--- src/rtl/wave_sequencer_pkg.sv ---
// Shared types and constants for the wave sequencer: state encoding,
// program-entry field layout and the default unit divider.
package wave_sequencer_pkg;

  typedef enum logic [1:0] {
    IDLE = 2'd0,
    LOAD = 2'd1,
    HIGH = 2'd2,
    LOW  = 2'd3
  } state_e;

  localparam int CFG_W        = 12;
  localparam int FLD_W        = 4;
  localparam int REPS_LSB     = 8;
  localparam int M_LSB        = 4;
  localparam int N_LSB        = 0;
  localparam int TICK_DIV_DEF = 10;

  typedef struct packed {
    logic [FLD_W-1:0] reps;
    logic [FLD_W-1:0] m;
    logic [FLD_W-1:0] n;
  } entry_t;

  function automatic entry_t unpack_entry(input logic [CFG_W-1:0] d);
    entry_t e;
    e.reps = d[REPS_LSB +: FLD_W];
    e.m    = d[M_LSB +: FLD_W];
    e.n    = d[N_LSB +: FLD_W];
    return e;
  endfunction

endpackage

--- src/rtl/wave_sequencer_if.sv ---
// Config/control/status bundle between a host and the wave sequencer.
interface wave_sequencer_if;
  logic        cfgWe;
  logic [1:0]  cfgAddr;
  logic [11:0] cfgData;
  logic        start;
  logic        stop;
  logic        busy;
  logic [1:0]  step;
  logic [3:0]  m;
  logic [3:0]  n;
  logic        waveOut;
  logic        done;

  modport master (
    output cfgWe, cfgAddr, cfgData, start, stop,
    input  busy, step, m, n, waveOut, done
  );

  modport slave (
    input  cfgWe, cfgAddr, cfgData, start, stop,
    output busy, step, m, n, waveOut, done
  );
endinterface

--- src/rtl/wave_sequencer_unit_timer.sv ---
// Phase timer: restart loads count*TICK_DIV, expire_o is high on the last
// clock of that window so the owner changes phase exactly on its boundary.
module unit_timer
  import wave_sequencer_pkg::*;
#(
  parameter int TICK_DIV = TICK_DIV_DEF
) (
  input  logic       clk,
  input  logic       reset,
  input  logic       restart_i,
  input  logic [3:0] count_i,
  output logic       expire_o
);

  localparam int CW = $clog2(15 * TICK_DIV + 1) < 4 ? 4 : $clog2(15 * TICK_DIV + 1);

  logic [CW-1:0] cnt_q;
  logic          run_q;

  always_ff @(posedge clk or negedge reset) begin
    if (!reset) begin
      cnt_q <= '0;
      run_q <= 1'b0;
    end else if (restart_i) begin
      cnt_q <= CW'(count_i) * CW'(TICK_DIV) - CW'(1);
      run_q <= (count_i != 4'd0);
    end else if (run_q) begin
      if (cnt_q == '0) run_q <= 1'b0;
      else             cnt_q <= cnt_q - CW'(1);
    end
  end

  assign expire_o = run_q && (cnt_q == '0);

endmodule

--- src/rtl/wave_sequencer.sv ---
// Programmable four-step PWM sequencer: each entry plays reps periods of
// m units high then n units low; entries with nothing to play are skipped.
module wave_sequencer
  import wave_sequencer_pkg::*;
#(
  parameter int TICK_DIV = TICK_DIV_DEF,
  parameter int STEPS    = 4
) (
  input  logic             clk,
  input  logic             reset,
  wave_sequencer_if.slave  bus
);

  state_e          state_q;
  logic [1:0]      step_q;
  logic [3:0]      m_q, n_q, rep_q;
  logic            busy_q, wave_q, done_q, go_q;
  logic [CFG_W-1:0] prog_q [STEPS];

  entry_t     cur;
  logic       ld_ok, hi_end, period_end, advance, abort;
  logic       tmr_restart, tmr_exp;
  logic [3:0] tmr_cnt;

  assign cur        = unpack_entry(prog_q[step_q]);
  assign ld_ok      = (cur.reps != 4'd0) && ((cur.m != 4'd0) || (cur.n != 4'd0));
  assign hi_end     = (state_q == HIGH) && tmr_exp;
  assign period_end = (hi_end && (n_q == 4'd0)) || ((state_q == LOW) && tmr_exp);
  assign advance    = ((state_q == LOAD) && !ld_ok) || (period_end && (rep_q == 4'd1));
  assign abort      = bus.stop && (state_q != IDLE);

  // Timer restarts on every phase entry so phases never inherit leftover ticks.
  always_comb begin
    tmr_restart = 1'b0;
    tmr_cnt     = (m_q != 4'd0) ? m_q : n_q;
    if (!abort) begin
      if ((state_q == LOAD) && ld_ok) begin
        tmr_restart = 1'b1;
        tmr_cnt     = (cur.m != 4'd0) ? cur.m : cur.n;
      end else if (hi_end && (n_q != 4'd0)) begin
        tmr_restart = 1'b1;
        tmr_cnt     = n_q;
      end else if (period_end && (rep_q != 4'd1)) begin
        tmr_restart = 1'b1;
      end
    end
  end

  unit_timer #(.TICK_DIV(TICK_DIV)) u_timer (
    .clk      (clk),
    .reset    (reset),
    .restart_i(tmr_restart),
    .count_i  (tmr_cnt),
    .expire_o (tmr_exp)
  );

  always_ff @(posedge clk or negedge reset) begin
    if (!reset) begin
      state_q <= IDLE;
      step_q  <= 2'd0;
      m_q     <= 4'd0;
      n_q     <= 4'd0;
      rep_q   <= 4'd0;
      busy_q  <= 1'b0;
      wave_q  <= 1'b0;
      done_q  <= 1'b0;
      go_q    <= 1'b0;
      for (int i = 0; i < STEPS; i++) prog_q[i] <= '0;
    end else begin
      done_q <= 1'b0;
      // start is captured one edge before the FSM leaves IDLE
      go_q   <= bus.start && !bus.stop && (state_q == IDLE);
      if (bus.cfgWe && !busy_q) prog_q[bus.cfgAddr] <= bus.cfgData;

      if (abort) begin
        state_q <= IDLE;
        step_q  <= 2'd0;
        busy_q  <= 1'b0;
        wave_q  <= 1'b0;
      end else if (advance) begin
        if (state_q == LOAD) begin
          m_q   <= cur.m;
          n_q   <= cur.n;
          rep_q <= cur.reps;
        end
        wave_q <= 1'b0;
        if (step_q == 2'(STEPS - 1)) begin
          state_q <= IDLE;
          step_q  <= 2'd0;
          busy_q  <= 1'b0;
          done_q  <= 1'b1;
        end else begin
          state_q <= LOAD;
          step_q  <= step_q + 2'd1;
        end
      end else if (period_end) begin
        rep_q   <= rep_q - 4'd1;
        state_q <= (m_q != 4'd0) ? HIGH : LOW;
        wave_q  <= (m_q != 4'd0);
      end else begin
        case (state_q)
          IDLE: if (go_q && !bus.stop) begin
            state_q <= LOAD;
            busy_q  <= 1'b1;
          end
          LOAD: begin
            m_q     <= cur.m;
            n_q     <= cur.n;
            rep_q   <= cur.reps;
            state_q <= (cur.m != 4'd0) ? HIGH : LOW;
            wave_q  <= (cur.m != 4'd0);
          end
          HIGH: if (hi_end) begin
            state_q <= LOW;
            wave_q  <= 1'b0;
          end
          default: ;
        endcase
      end
    end
  end

  assign bus.busy    = busy_q;
  assign bus.step    = step_q;
  assign bus.m       = m_q;
  assign bus.n       = n_q;
  assign bus.waveOut = wave_q;
  assign bus.done    = done_q;

endmodule

--- src/flat_wrapper.sv ---
// flat-port wrapper written by rule: the top's interface ports become plain ports
module wave_sequencer_flat import wave_sequencer_pkg::*;
#(
  parameter int TICK_DIV = TICK_DIV_DEF,
  parameter int STEPS    = 4
)
  (clk, reset, bus_cfgWe, bus_cfgAddr, bus_cfgData, bus_start, bus_stop, bus_busy, bus_step, bus_m, bus_n, bus_waveOut, bus_done);
  wave_sequencer_if bus_i ();
  input  logic clk;
  input  logic reset;
  input wire logic [$bits(bus_i.cfgWe)-1:0] bus_cfgWe;
  input wire logic [$bits(bus_i.cfgAddr)-1:0] bus_cfgAddr;
  input wire logic [$bits(bus_i.cfgData)-1:0] bus_cfgData;
  input wire logic [$bits(bus_i.start)-1:0] bus_start;
  input wire logic [$bits(bus_i.stop)-1:0] bus_stop;
  output wire logic [$bits(bus_i.busy)-1:0] bus_busy;
  output wire logic [$bits(bus_i.step)-1:0] bus_step;
  output wire logic [$bits(bus_i.m)-1:0] bus_m;
  output wire logic [$bits(bus_i.n)-1:0] bus_n;
  output wire logic [$bits(bus_i.waveOut)-1:0] bus_waveOut;
  output wire logic [$bits(bus_i.done)-1:0] bus_done;
  assign bus_i.cfgWe = bus_cfgWe;
  assign bus_i.cfgAddr = bus_cfgAddr;
  assign bus_i.cfgData = bus_cfgData;
  assign bus_i.start = bus_start;
  assign bus_i.stop = bus_stop;
  assign bus_busy = bus_i.busy;
  assign bus_step = bus_i.step;
  assign bus_m = bus_i.m;
  assign bus_n = bus_i.n;
  assign bus_waveOut = bus_i.waveOut;
  assign bus_done = bus_i.done;
  wave_sequencer #(.TICK_DIV(TICK_DIV), .STEPS(STEPS)) u_core (.clk(clk), .reset(reset), .bus(bus_i));
endmodule
--- config.mk ---
export PLATFORM = ihp-sg13g2
export DESIGN_NAME = wave_sequencer_flat
export DESIGN_NICKNAME = d
export VERILOG_FILES = /design/src/rtl/wave_sequencer_pkg.sv /design/src/rtl/wave_sequencer_if.sv /design/src/rtl/wave_sequencer_unit_timer.sv /design/src/rtl/wave_sequencer.sv /design/src/flat_wrapper.sv
export SDC_FILE = /design/constraint.sdc
export NUM_CORES = 1
export LEC_CHECK = 0
export ABC_CLOCK_PERIOD_IN_PS = 1900
export BUFFER_PORTS_ARGS = -buffer_cell sg13g2_buf_2
export CORE_ASPECT_RATIO = 1.4
export CORE_MARGIN = 18
export CORE_UTILIZATION = 55
export CTS_BUF_LIST = sg13g2_buf_8
export DETAILED_ROUTE_END_ITERATION = 6
export PLACE_DENSITY = 0.84
export SLEW_MARGIN = 10
export SYNTH_ARGS = -nofsm -noshare
export SYNTH_HDL_FRONTEND = slang
export SYNTH_HIERARCHICAL = 1
export SYNTH_SLANG_ARGS = --single-unit
--- constraint.sdc ---
create_clock -name clk -period 1.9 [get_ports clk]
set_input_delay 0.285 -clock clk [delete_from_list [all_inputs] [get_ports clk]]
set_output_delay 0.285 -clock clk [all_outputs]
set_load 0.005 [all_outputs]
# After elaboration in Yosys (flattened, before gate mapping)
# Cells that the tools add are included.
[op_classes]
eq_ne = 12
n_bitwise = 3
mux = 56
reduce_logical = 43
order_cmp = 3
add_sub_neg = 4
n_mul = 1
[op_table]
columns = ["operator", "count"]
rows = [
  ["$mux 4", 14],
  ["$bwmux 48", 1],
  ["$mux 12", 3],
  ["$bmux 12 s2", 1],
  ["$demux 12 s2", 1],
  ["$mux 8", 3],
  ["$reduce_bool 4->1", 6],
  ["$mux 1", 23],
  ["$logic_and 1x1->1", 16],
  ["$mux 2", 8],
  ["$sub 8x1->8 const B", 2],
  ["$logic_not 8->1", 1],
  ["$mul 4x3->7 const B", 1],
  ["$eq 2x2->1 const B", 3],
  ["$ge 3x3->1 const B", 2],
  ["$ne 3x3->1 const B", 2],
  ["$not 2->3", 2],
  ["$pmux 2 s3", 1],
  ["$reduce_and 2->1", 3],
  ["$reduce_bool 2->1", 3],
  ["$reduce_bool 3->1", 2],
  ["$reduce_bool 6->1", 1],
  ["$ne 5x1->1 const B", 1],
  ["$ne 5x2->1 const B", 1],
  ["other kinds (17)", 21],
]
[totals]
register_bits = 77
in_bits = 19

# Longest topological paths before layout
# Gate-level depths: netlist of run 1.
[depth]
ltp_word = 13
ltp_mapped = 13
ltp_nobuf = 12

# Modules after synthesis
# Netlist of run 1, hierarchy kept.
[by_module_without_submodules]
columns = ["mod", "area_each_um2", "cells_each", "seq_area_each_um2", "instances"]
rows = [
  ["wave_sequencer", 6061.8, 267, 3331.2, 1],
  ["unit_timer", 1222.8, 80, 440.9, 1],
]

# Worst setup path before layout of run 1
# OpenSTA, ideal clock, no wires.
[synth_timing]
path_kind = "register -> register"
startpoint = "reg u_core.step_q[0] (netlist: u_core/bus.step[0])"
endpoint = "reg u_core.u_timer.cnt_q[4]"
setup_ns = 0.122
synth_period_minus_slack_ns = 1.908
path_stages_with_launch = 13
path_slack_ns = -0.008
arrival_time_ns = 1.786
path_cell_list = "dfrbpq_1 > buf_8 > buf_8 > mux4_1 > nor4_1 > a21oi_2 > nand2b_1 > mux2_1 > buf_2 > xnor2_1 > mux2_1 > xnor2_1 > mux2_1"
[synth_between]
elab_chain_len = 13
[synth_rtl]
columns = ["item", "line_no", "rtl"]
rows = [
  ["from (decl)", "wave_sequencer.sv:15", "logic [1:0] step_q;"],
  ["from (signal assigned)", "wave_sequencer.sv:94", "step_q <= step_q + 2'd1;"],
  ["$not 2->3 (implied by the code) *", "wave_sequencer.sv:25", "assign cur = unpack_entry(prog_q[step_q]);"],
  ["$bmux 12 s2 *", "wave_sequencer.sv:25", ""],
  ["$mux 12 (implied by the code) * (2 in a row)", "wave_sequencer.sv:25", ""],
  ["$reduce_bool 4->1, on equally long branches", "wave_sequencer.sv:26, wave_sequencer.sv:39", ""],
  ["$logic_or 1x1->1", "wave_sequencer.sv:26", "assign ld_ok = (cur.reps != 4'd0) && ((cur.m != 4'd0) || (cur.n != 4'd0));"],
  ["$logic_and 1x1->1", "wave_sequencer.sv:26", ""],
  ["$logic_and 1x1->1", "wave_sequencer.sv:37", "if ((state_q == LOAD) && ld_ok) begin"],
  ["$mux 4 *", "wave_sequencer.sv:37", ""],
  ["$mux 4 *", "wave_sequencer.sv:36", "if (!abort) begin"],
  ["via u_core.tmr_cnt[2]", "wave_sequencer.sv:23", "logic [3:0] tmr_cnt;"],
  ["$mul 4x3->7 *", "wave_sequencer_unit_timer.sv:25", "cnt_q <= CW'(count_i) * CW'(TICK_DIV) - CW'(1);"],
  ["$sub 8x1->8 *", "wave_sequencer_unit_timer.sv:25", ""],
  ["$mux 8 *", "wave_sequencer_unit_timer.sv:24", "end else if (restart_i) begin"],
  ["to (signal assigned)", "wave_sequencer_unit_timer.sv:25", ""],
  ["to (signal assigned)", "wave_sequencer_unit_timer.sv:29", "else cnt_q <= cnt_q - CW'(1);"],
  ["to (decl)", "wave_sequencer_unit_timer.sv:17", "logic [CW-1:0] cnt_q;"],
]
# The timed path passes the listed nets; every way through them passes the cells marked *. The select of a mux whose other input is x is not followed.
# A chain may end at the register's enable or synchronous reset.

# Worst setup path after layout of run 1
[layout_timing]
startpoint = "reg u_core.u_timer.cnt_q[4]"
endpoint = "reg u_core.u_timer.run_q"
[layout_lines]
columns = ["item", "line_no", "rtl"]
rows = [
  ["$logic_not 8->1", "wave_sequencer_unit_timer.sv:33", "assign expire_o = run_q && (cnt_q == '0);"],
  ["$logic_and 1x1->1", "wave_sequencer_unit_timer.sv:33", ""],
  ["via u_core.tmr_exp", "wave_sequencer.sv:22", "logic tmr_restart, tmr_exp;"],
  ["$logic_and 1x1->1", "wave_sequencer.sv:27", "assign hi_end = (state_q == HIGH) && tmr_exp;"],
  ["$logic_and 1x1->1", "wave_sequencer.sv:40", "end else if (hi_end && (n_q != 4'd0)) begin"],
  ["$mux 4", "wave_sequencer.sv:40", ""],
  ["$mux 4", "wave_sequencer.sv:37", ""],
  ["$mux 4", "wave_sequencer.sv:36", ""],
  ["via u_core.tmr_cnt[1]", "wave_sequencer.sv:23", ""],
  ["$reduce_bool 4->1", "wave_sequencer_unit_timer.sv:26", "run_q <= (count_i != 4'd0);"],
  ["$mux 1", "wave_sequencer_unit_timer.sv:24", ""],
  ["to (signal assigned)", "wave_sequencer_unit_timer.sv:26", ""],
  ["to (decl)", "wave_sequencer_unit_timer.sv:18", "logic run_q;"],
]
# The timed path passes the listed nets, and every way through them passes these cells.

==> out/results.tsv, run 1 <==
stage	metric	value	unit
power	Gate power share	34.7	%
floorplanning	width of the die	133.3	um
sta	# setup viols final	0	
route	WL final	12140	um
route	Routed Antenna Nets	0	
finish	Area Overhead vs Synth	14.84	%
placed_design	PortBufs	31	
power	P_sw	1.846	mW
floorplanning	Starting Density	56.79	%
route	wl on Metal2	6797	um
worst_hold_path	Hold Path Sink	u_core/go_q	
power	Int Pwr	5.340	mW
power	total power	7.187	mW
worst_setup_path	worst r2r src	u_core/u_timer/cnt_q[4]	
global_routing	initial antenna violation count	0	
placed_design	Inst Count DP	415	
sta	post-layout min period	1.863	ns
worst_setup_path	CP Cell Sequence	or2_1 > nor4_2 > and2_1 > and2_1 > nand3_1 > buf_2 > nand2_2 > o21ai_1 > mux2_2 > or2_1 > nor3_1 > nand2b_1 > o21ai_1	
sta	worst hold slack	0.2163	ns
floorplanning	die area	22940	um^2
placed_design	DP HPWL	9298	um
sta	RSZ-0062 raised after global routing	yes	
global_routing	number of global-route vias before repair	2983	
worst_setup_path	WS Path Type	flop to flop	
floorplanning	core area	12830	um^2
worst_setup_path	flop2flop setup slack	0.04	ns
finish	final std cells w/o fill	442	
floorplanning	# IOs	32	
logic_synthesis	Netlist cell types	32	
sta	Worst Tran Pin Value	0.3390	ns
logic_synthesis	Commonest cells post-synth	dfrbpq_1 (77), mux2_1 (72), o21ai_1 (27), nor2_1 (20), inv_1 (16)	
logic_synthesis	largest area contributor in the netlist	dfrbpq_1	
logic_synthesis	syn avg cell area	20.99	um^2
worst_hold_path	HP Start	bus_start	
clock_tree	CTS Sinks	77	
sta	Setup WS post-layout	0.03699	ns
route	DR WL/cell	27.46	um
floorplanning	std cell rows	35	
route	drc violations	0	
finish	Final nets	460	
sta	clk_skew	0.007058	ns
placed_design	placer congestion estimate	0.4830	
run	Max Cap Violations	0	
sta	FMAX	536.8	MHz
route	Vias	3034	
worst_setup_path	CP peak stage delay	0.20	ns
power	sequential power share	50.5	%
global_routing	largest net degree at the start of global routing	17	
worst_setup_path	Worst setup EP type	flop	
power	Cell Pwr Density	859.0	nW/um^2
sta	Slew HR	86.48	%
global_routing	overall routing resource usage	7.624	%
placed_design	DP Worst Slack	-0.001236	ns
route	DR WL Metal3	4817	um
power	Clock Power Share	14.8	%
outcome	run status	complete, but fails checks	
sta	pins over their fanout limit	1	
sta	Max Slew Vio Count	0	
outcome	failing checks	max-fanout violations	
worst_setup_path	Worst Path Max Fanout	7	
logic_synthesis	Synth top area share	51.78	%
logic_synthesis	top post-synthesis cells by area	dfrbpq_1 (52%), mux2_1 (18%), mux4_1 (6.3%)	
worst_hold_path	Min-Delay Path Depth	3	
worst_setup_path	Arrival @ worst endpoint	1.96	ns
clock_tree	CTS tree	done	
logic_synthesis	sequential-to-total area share from yosys stat	51.78	%
clock_tree	root buffer cell	buf_8	
logic_synthesis	synthesis-stage register bit count	77	
floorplanning	Chip Height	172.2	um
logic_synthesis	most frequent cell after synthesis	dfrbpq_1	
power	Leakage	339.8	nW
clock_tree	cts bufs inserted	17	
logic_synthesis	Yosys Warn Count	5	
finish	layout cell share with drive strength beyond 1	17.42	%
route	WL Metal4	518	um
worst_setup_path	Critical Path Slowest Stage Cell	mux2_2	
power	sw frac	25.69	%
sta	Hold Vio Cnt, Final	0	
sta	Final Cycle Share	98.05	%
power	Worst VDD drop	6.781	mV
route	first-pass detailed-route iteration total	4	
floorplanning	Taps Inserted	0	
logic_synthesis	ys flop type	dfrbpq_1	
logic_synthesis	Mapped Cells	347	
worst_setup_path	reg2reg end	u_core/u_timer/run_q	
worst_setup_path	R2R depth	13	
worst_setup_path	type of origin of the critical path	flop	
clock_tree	H-tree depth	4	
clock_tree	maximum buffer depth of the clock tree	2	
finish	Ant. Diodes	0	
logic_synthesis	mapped cell area	7285	um^2
route	Avg Vias per Cell	6.864	
clock_tree	clock latency on the worst-skew pair	0.23	ns
worst_hold_path	Hold Crit Class	primary input to flop	
logic_synthesis	syn_nets	366	
route	number of DRC markers in iteration 0	231	
worst_setup_path	Critical Path RT	2.00	ns
global_routing	first-pass GRT wire length	19430	um
clock_tree	CTS clk-pin slew, worst paths	0.03	ns
global_routing	total global routing overflow	0	
finish	Fillers	581	
-- metal layers --
metal	global-route usage [%]	part of all wire, %	vias up
Metal5	0	0.033	-
Metal4	0.08342	4.3	2
Metal3	10.74	40	116
Metal2	21.04	56	1404
Metal1	-	-	1512
-- critical path, delay by kind of cell (launching register included) --
| kind | cells | cell delay [ns] |
|---|---|---|
| simple gates | 9 | 1.11 |
| buf+inv | 1 | 0.13 |
| compound gates | 2 | 0.10 |
| mux | 1 | 0.20 |
| flops | 1 | 0.19 |
-- state kept, by name, summed over array words and instances, names as in the netlist --
| name | count |
|---|---|
| u_core/bus.done | 1 |
| u_core/bus.n | 4 |
| u_core/rep_q | 4 |
| u_core/bus.step | 2 |
| u_core/bus.m | 4 |
| u_core/go_q | 1 |
| u_core/bus.busy | 1 |
| u_core/state_q | 2 |
| u_core/bus.waveOut | 1 |
| u_core/u_timer/run_q | 1 |
| u_core/u_timer/cnt_q | 8 |
| u_core/prog_q | 48 |
-- cell usage in the layout, fill, tap and decap left out, drive strengths merged, types with 6 or more instances in the layout --
cell,instances
buf,109
dfrbpq,77
mux2,72
o21ai,27
nor2,20
inv,19
a21oi,16
nand2,13
mux4,12
nand2b,11
nor4,11
nor3,9
nor2b,7
and2,7
or2,7
a22oi,6
-- cells by family after synthesis --
group,Yosys count,synth area share [%]
flip-flops,77,51.78
multiplexers,84,24.21
buffers and inverters,33,3.462
XOR/XNOR,5,0.9963
AND/OR/NAND/NOR,94,12.35
AO/OA/AOI/OAI,54,7.195
-- per-stage QoR --
stage                      TNS [ns]  util [%]  instance area, um^2
after CTS                         0     64.31                 8250
after global placement            0     61.05                 7831
after detailed placement  -0.001236     61.05                 7831
after floorplan                   0         -                 7296
after global routing        -0.2468     65.22                 8366
final                             0     65.22                 8366
-- repair_timing --
item | 4_1_cts | 5_1_grt
hold buffers | 0 | 0
setup buffers | 0 | 7
resized for setup | 1 | 16
pin swaps | 0 | 6
endpoints found under the setup margin | 1 | 6
-- power groups by stage --
stage	clock [mW]	sequential (mW)	combinational (mW)
floorplan	0	3.50	1.84
global route	1.14	3.70	2.70
finish	1.07	3.63	2.49
detailed placement	0	3.65	2.32
global placement	0	3.63	2.24
CTS	1.08	3.63	2.34
-- how the worst max path moves through the flow --
stage	from	endpoint	slack, ns
after global routing	u_core/u_timer/cnt_q[4]	u_core/u_timer/run_q	-0.07
final	u_core/u_timer/cnt_q[4]	u_core/u_timer/run_q	0.04
after floorplan	u_core/bus.step[0]	u_core/u_timer/cnt_q[4]	0.01
after global placement	u_core/bus.step[0]	u_core/u_timer/cnt_q[4]	0.06
after CTS	u_core/bus.step[0]	u_core/u_timer/cnt_q[4]	0.01
after detailed placement	u_core/bus.step[0]	u_core/u_timer/cnt_q[4]	-0.001
-- cell type report --
type	instances	area (um^2)	area share, %
clock buffer	17	401.0	4.793
sequential	77	3776	45.13
timing repair buffer	92	792.9	9.477
inverter	16	87.09	1.041
clock inverter	3	16.33	0.1952
multi-input combinational	237	3293	39.36
(Power assumes the default switching activity.)
==> inputs of run 2 (changes only) <==
Settings changed: ABC_CLOCK_PERIOD_IN_PS 1900 to 2250, CORE_UTILIZATION 55 to 65, PLACE_DENSITY 0.84 to 0.93.
Clock period 1.9 ns to 2.25 ns, I/O delays scaled along.
==> out/results.tsv, run 2 (synthesized netlist as in run 1, its figures left out) <==
stage	metric	value	unit	change
worst_setup_path	WS Path Type	flop to flop		unchanged
clock_tree	cts bufs inserted	17		unchanged
finish	Ant. Diodes	0		unchanged
floorplanning	Chip Height	161.3	um	was 172.2 um
placed_design	Inst Count DP	392		was 415
placed_design	Area after DPL	7660	um^2	was 7831 um^2
route	WL final	12980	um	was 12140 um
sta	Worst Tran Pin Value	0.4294	ns	was 0.3390 ns
finish	Area Overhead vs Synth	12.01	%	was 14.84%
clock_tree	maximum buffer depth of the clock tree	2		unchanged
sta	Slew HR	82.88	%	was 86.48%
route	first-pass detailed-route iteration total	4		unchanged
floorplanning	width of the die	125.5	um	was 133.3 um
route	Vias	2978		was 3034
clock_tree	CTS Hold Buffers Added	0		unchanged
floorplanning	Taps Inserted	0		unchanged
finish	final core utilization	75.96	%	was 65.22%
finish	layout cell share with drive strength beyond 1	16.23	%	was 17.42%
placed_design	DP Worst Slack	-0.01542	ns	was -0.001236 ns
placed_design	DP HPWL	9733	um	was 9298 um
floorplanning	std cell rows	32		was 35
finish	most frequent cells in the layout	dfrbpq_1 (77), mux2_1 (70), buf_2 (37)		was dfrbpq_1 (75), mux2_1 (69), buf_1 (50)
clock_tree	CTS tree	done		unchanged
sta	pins over their fanout limit	1		unchanged
floorplanning	die area	20230	um^2	was 22940 um^2
global_routing	initial antenna violation count	0		unchanged
run	Max Cap Violations	0		unchanged
global_routing	GR Util Metal2	25.74	%	was 21.04%
route	Avg Vias per Cell	7.107		was 6.864
finish	Final nets	437		was 460
finish	final std cells w/o fill	419		was 442
route	Routed Antenna Nets	0		unchanged
sta	clk_skew	0.003763	ns	was 0.007058 ns
floorplanning	core area	10740	um^2	was 12830 um^2
finish	Post-Layout Inst Area	8159	um^2	was 8366 um^2
worst_setup_path	Worst setup EP type	flop		unchanged
outcome	failing checks	max-fanout violations		unchanged
worst_setup_path	Worst Path Max Fanout	6		was 7
clock_tree	CTS clk-pin slew, worst paths	0.03	ns	about the same
global_routing	total global routing overflow	0		unchanged
floorplanning	# IOs	32		unchanged
finish	number of flip-flops in the largest register	48		unchanged
clock_tree	clock latency on the worst-skew pair	0.22	ns	was 0.23 ns
sta	Hold Vio Cnt, Final	0		unchanged
outcome	run status	complete, but fails checks		unchanged
power	Cell Pwr Density	732.7	nW/um^2	was 859.0 nW/um^2
placed_design	placer congestion estimate	0.4948		was 0.4830
clock_tree	H-tree depth	4		unchanged
sta	Max Slew Vio Count	0		unchanged
finish	Regs by FF count	u_core/prog_q (48), u_core/u_timer/cnt_q (8)		unchanged
power	Leakage	221.7	nW	was 339.8 nW
global_routing	gr busiest metal	Metal2		unchanged
finish	leading cell type in the layout, fill and taps excluded	dfrbpq_1		unchanged
route	DR WL/cell	30.98	um	was 27.46 um
global_routing	Metal4 usage	0.09208	%	was 0.08342%
clock_tree	root buffer cell	buf_8		unchanged
global_routing	grt Metal3 use	12.17	%	was 10.74%
sta	FMAX	475.5	MHz	was 536.8 MHz
power	total power	5.979	mW	was 7.187 mW
global_routing	largest net degree at the start of global routing	17		unchanged
worst_setup_path	type of origin of the critical path	flop		unchanged
worst_hold_path	Hold Crit Class	primary input to flop		unchanged
worst_setup_path	flop2flop setup slack	0.15	ns	was 0.04 ns
global_routing	number of global-route vias before repair	2901		was 2983
worst_setup_path	Arrival @ worst endpoint	2.21	ns	was 1.96 ns
global_routing	first-pass GRT wire length	20250	um	was 19430 um
worst_setup_path	Critical Path RT	2.36	ns	was 2.00 ns
sta	worst hold slack	0.2603	ns	was 0.2163 ns
sta	Final Cycle Share	93.47	%	was 98.05%
floorplanning	Starting Density	67.82	%	was 56.79%
route	number of DRC markers in iteration 0	297		was 231
placed_design	PortBufs	31		unchanged
sta	Setup WS post-layout	0.1469	ns	was 0.03699 ns
global_routing	overall routing resource usage	9.085	%	was 7.624%
sta	setup TNS	0	ns	unchanged
power	Worst VDD drop	4.033	mV	was 6.781 mV
clock_tree	CTS Sinks	77		unchanged
sta	# setup viols final	0		unchanged
finish	Biggest register	u_core/prog_q		unchanged
route	drc violations	0		unchanged
sta	post-layout min period	2.103	ns	was 1.863 ns
-- run 2: final cells by class --
type / count / area [um^2]
multi-input cells: 237 / 3275
clock inverters: 3 / 16.33
repair buffers: 69 / 607.8
flip-flops and latches: 77 / 3772
fillers: 407 / 2582
inverters: 16 / 87.09
clock buffers: 17 / 401.0
-- run 2: worst paths after layout --
path	startpoint	cells past startpoint	end
worst max register to register	u_core/u_timer/cnt_q[0]	14	u_core/u_timer/cnt_q[5]
min in group asynchronous	reset	1	u_core/prog_q[43]
worst min-delay path	bus_start	3	u_core/go_q
worst min register to register	u_core/prog_q[6]	1	u_core/prog_q[6]
max in group asynchronous	reset	4	u_core/prog_q[9]
worst max-delay path	u_core/u_timer/cnt_q[0]	14	u_core/u_timer/cnt_q[5]
-- run 2: critical path, cell delays in order, from the launching register on --
cell,delay (ns)
dfrbpq_1,0.19
nand2b_2,0.15
nor4_2,0.18
and2_1,0.17
and2_1,0.17
nand3_1,0.11
buf_4,0.11
and2_1,0.11
o21ai_1,0.13
mux2_2,0.17
buf_1,0.12
nand2_1,0.08
a21oi_1,0.10
o21ai_1,0.07
mux2_1,0.12
-- run 2: repair_timing --
action / CTS / global route
endpoints found under the setup margin: 1 / 6
setup buffers: 2 / 5
resized for setup: 0 / 4
endpoints found under the hold margin: 0 / 0
pin swaps: 0 / 1
-- run 2: routing by layer --
metal,wire length [um],part of all wire [%]
Metal2,7400,57
Metal3,4962,38
Metal4,616,4.7
Metal5,0,0
-- run 2: where the power goes --
group	switching [mW]	internal, mW
logic	0.886	1.09
registers	0.336	2.75
clock network	0.358	0.553
total	1.58	4.40
==> inputs of run 3 (changes only) <==
Settings changed: BUFFER_PORTS_ARGS -buffer_cell sg13g2_buf_2 to -buffer_cell sg13g2_buf_1.
==> out/results.tsv, run 3 (synthesized netlist as in run 1, its figures left out) <==
stage	metric	value	unit	change
worst_setup_path	R2R depth	11		was 14
floorplanning	Starting Density	67.82	%	unchanged
outcome	failing checks	max-fanout violations		unchanged
finish	Final nets	436		was 437
placed_design	placer congestion estimate	0.4976		was 0.4948
finish	Area Overhead vs Synth	10.46	%	was 12.01%
outcome	run status	complete, but fails checks		unchanged
global_routing	total global routing overflow	0		unchanged
global_routing	initial antenna violation count	0		unchanged
finish	layout cell share with drive strength beyond 1	7.416	%	was 16.23%
route	WL final	12440	um	was 12980 um
finish	Biggest register	u_core/prog_q		unchanged
clock_tree	root buffer cell	buf_8		unchanged
finish	Regs by FF count	u_core/prog_q (48), u_core/u_timer/cnt_q (8)		unchanged
clock_tree	CTS Sinks	77		unchanged
clock_tree	H-tree depth	4		unchanged
global_routing	largest net degree at the start of global routing	17		unchanged
route	drc violations	0		unchanged
power	Worst VDD drop	6.242	mV	was 4.033 mV
floorplanning	core area	10740	um^2	unchanged
route	Vias	2965		was 2978
floorplanning	# IOs	32		unchanged
sta	post-layout min period	2.104	ns	was 2.103 ns
run	Max Cap Violations	0		unchanged
route	Avg Vias per Cell	7.093		was 7.107
worst_hold_path	Hold Crit Class	primary input to flop		unchanged
floorplanning	Chip Height	161.3	um	unchanged
clock_tree	CTS tree	done		unchanged
floorplanning	die area	20230	um^2	unchanged
worst_hold_path	HP Start	bus_start		unchanged
sta	Final Cycle Share	93.50	%	was 93.47%
route	first-pass detailed-route iteration total	4		unchanged
global_routing	number of global-route vias before repair	2930		was 2901
route	WL Metal4	991	um	was 616 um
clock_tree	clock latency on the worst-skew pair	0.23	ns	was 0.22 ns
worst_setup_path	CP startpoint	u_core/bus.step[0]		was u_core/u_timer/cnt_q[0]
sta	Slew HR	81.90	%	was 82.88%
route	wl on Metal2	6730	um	was 7400 um
worst_setup_path	worst r2r src	u_core/bus.step[0]		was u_core/u_timer/cnt_q[0]
worst_setup_path	Worst Path Max Fanout	8		was 6
finish	most frequent cells in the layout	dfrbpq_1 (77), mux2_1 (72), buf_1 (63)		was dfrbpq_1 (77), mux2_1 (70), buf_2 (37)
floorplanning	Taps Inserted	0		unchanged
route	DR WL Metal3	4714	um	was 4962 um
placed_design	DP HPWL	9132	um	was 9733 um
sta	worst hold slack	0.2586	ns	was 0.2603 ns
clock_tree	maximum buffer depth of the clock tree	2		unchanged
sta	Worst Tran Pin Value	0.4538	ns	was 0.4294 ns
global_routing	overall routing resource usage	9.070	%	was 9.085%
sta	Max Slew Vio Count	0		unchanged
floorplanning	width of the die	125.5	um	unchanged
clock_tree	cts bufs inserted	17		unchanged
power	Leakage	228.4	nW	was 221.7 nW
worst_hold_path	Min-Delay Path Depth	3		unchanged
sta	FMAX	475.4	MHz	was 475.5 MHz
sta	clk_skew	0.003716	ns	was 0.003763 ns
floorplanning	std cell rows	32		unchanged
route	Routed Antenna Nets	0		unchanged
sta	Hold Vio Cnt, Final	0		unchanged
worst_setup_path	Arrival @ worst endpoint	2.21	ns	about the same
finish	number of flip-flops in the largest register	48		unchanged
sta	pins over their fanout limit	1		unchanged
global_routing	first-pass GRT wire length	20140	um	was 20250 um
worst_setup_path	type of origin of the critical path	flop		unchanged
route	DR WL/cell	29.75	um	was 30.98 um
power	total power	5.894	mW	was 5.979 mW
worst_setup_path	Critical Path RT	2.36	ns	about the same
power	Cell Pwr Density	732.4	nW/um^2	was 732.7 nW/um^2
sta	# setup viols final	0		unchanged
route	number of DRC markers in iteration 0	232		was 297
worst_setup_path	Worst setup EP type	flop		unchanged
clock_tree	CTS clk-pin slew, worst paths	0.03	ns	about the same
finish	leading cell type in the layout, fill and taps excluded	dfrbpq_1		unchanged
worst_setup_path	WS Path Type	flop to flop		unchanged
sta	RSZ-0062 raised after global routing	no		
finish	Ant. Diodes	0		unchanged
placed_design	PortBufs	31		unchanged
run 3: worst paths after layout:
path,end,slack [ns]
max in group asynchronous,u_core/u_timer/cnt_q[6],1.29
min reg2reg,u_core/prog_q[6],0.32
min in group asynchronous,u_core/prog_q[31],0.41
max reg2reg,u_core/u_timer/cnt_q[4],0.15
min,u_core/go_q,0.26
max,u_core/u_timer/cnt_q[4],0.15
run 3: worst max-delay path, cell delays in order (launching register included):
cell and delay [ns]:
dfrbpq_1 0.21, buf_4 0.18, mux4_1 0.31, nor4_2 0.22, a21oi_2 0.13, nand2b_1 0.15
mux2_1 0.23, buf_1 0.14, nor2b_1 0.08, mux2_1 0.13, xnor2_1 0.10, mux2_1 0.11
run 3: what timing repair did:
item / in CTS / in global routing
setup buffers: 1 / 4
endpoints found under the setup margin: 2 / 6
hold buffers: 0 / 0
gates resized for setup: 0 / 2
pin swaps: 0 / 1
run 3: cell type report:
cell class | count | area [um^2]
inverters | 16 | 87.09
flip-flops and latches | 77 | 3772
clock buffers | 17 | 401.0
fillers | 410 | 2694
repair buffers | 68 | 508.0
clock inverters | 3 | 16.33
multi-input cells | 237 | 3262
run 3: power breakdown:
part | internal, mW | switching [mW]
Clock | 0.553 | 0.350
Sequential | 2.75 | 0.313
Combinational | 1.05 | 0.877
run 3: per-stage QoR:
stage          worst slack (ns)  cell area, um^2  std cells  util [%]  setup TNS [ns]
2_1_floorplan            0.3422             7285        347         -               0
3_3_place_gp            0.07013             7590        393     70.66               0
3_5_place_dp          -0.005661             7590        393     70.66       -0.009613
4_1_cts                 0.02281             8014        414     74.61               0
5_1_grt                0.005842             8047        418     74.92               0
6_report                 0.1463             8047        418     74.92               0
run 3: per-layer routing:
layer   global-route usage [%]  vias up  share of wire (%)
Metal2                   25.69     1355                 54
Metal3                   11.70      139                 38
Metal5                       0        -                  0
Metal4                  0.6906        0                8.0
Metal1                       -     1471                  -
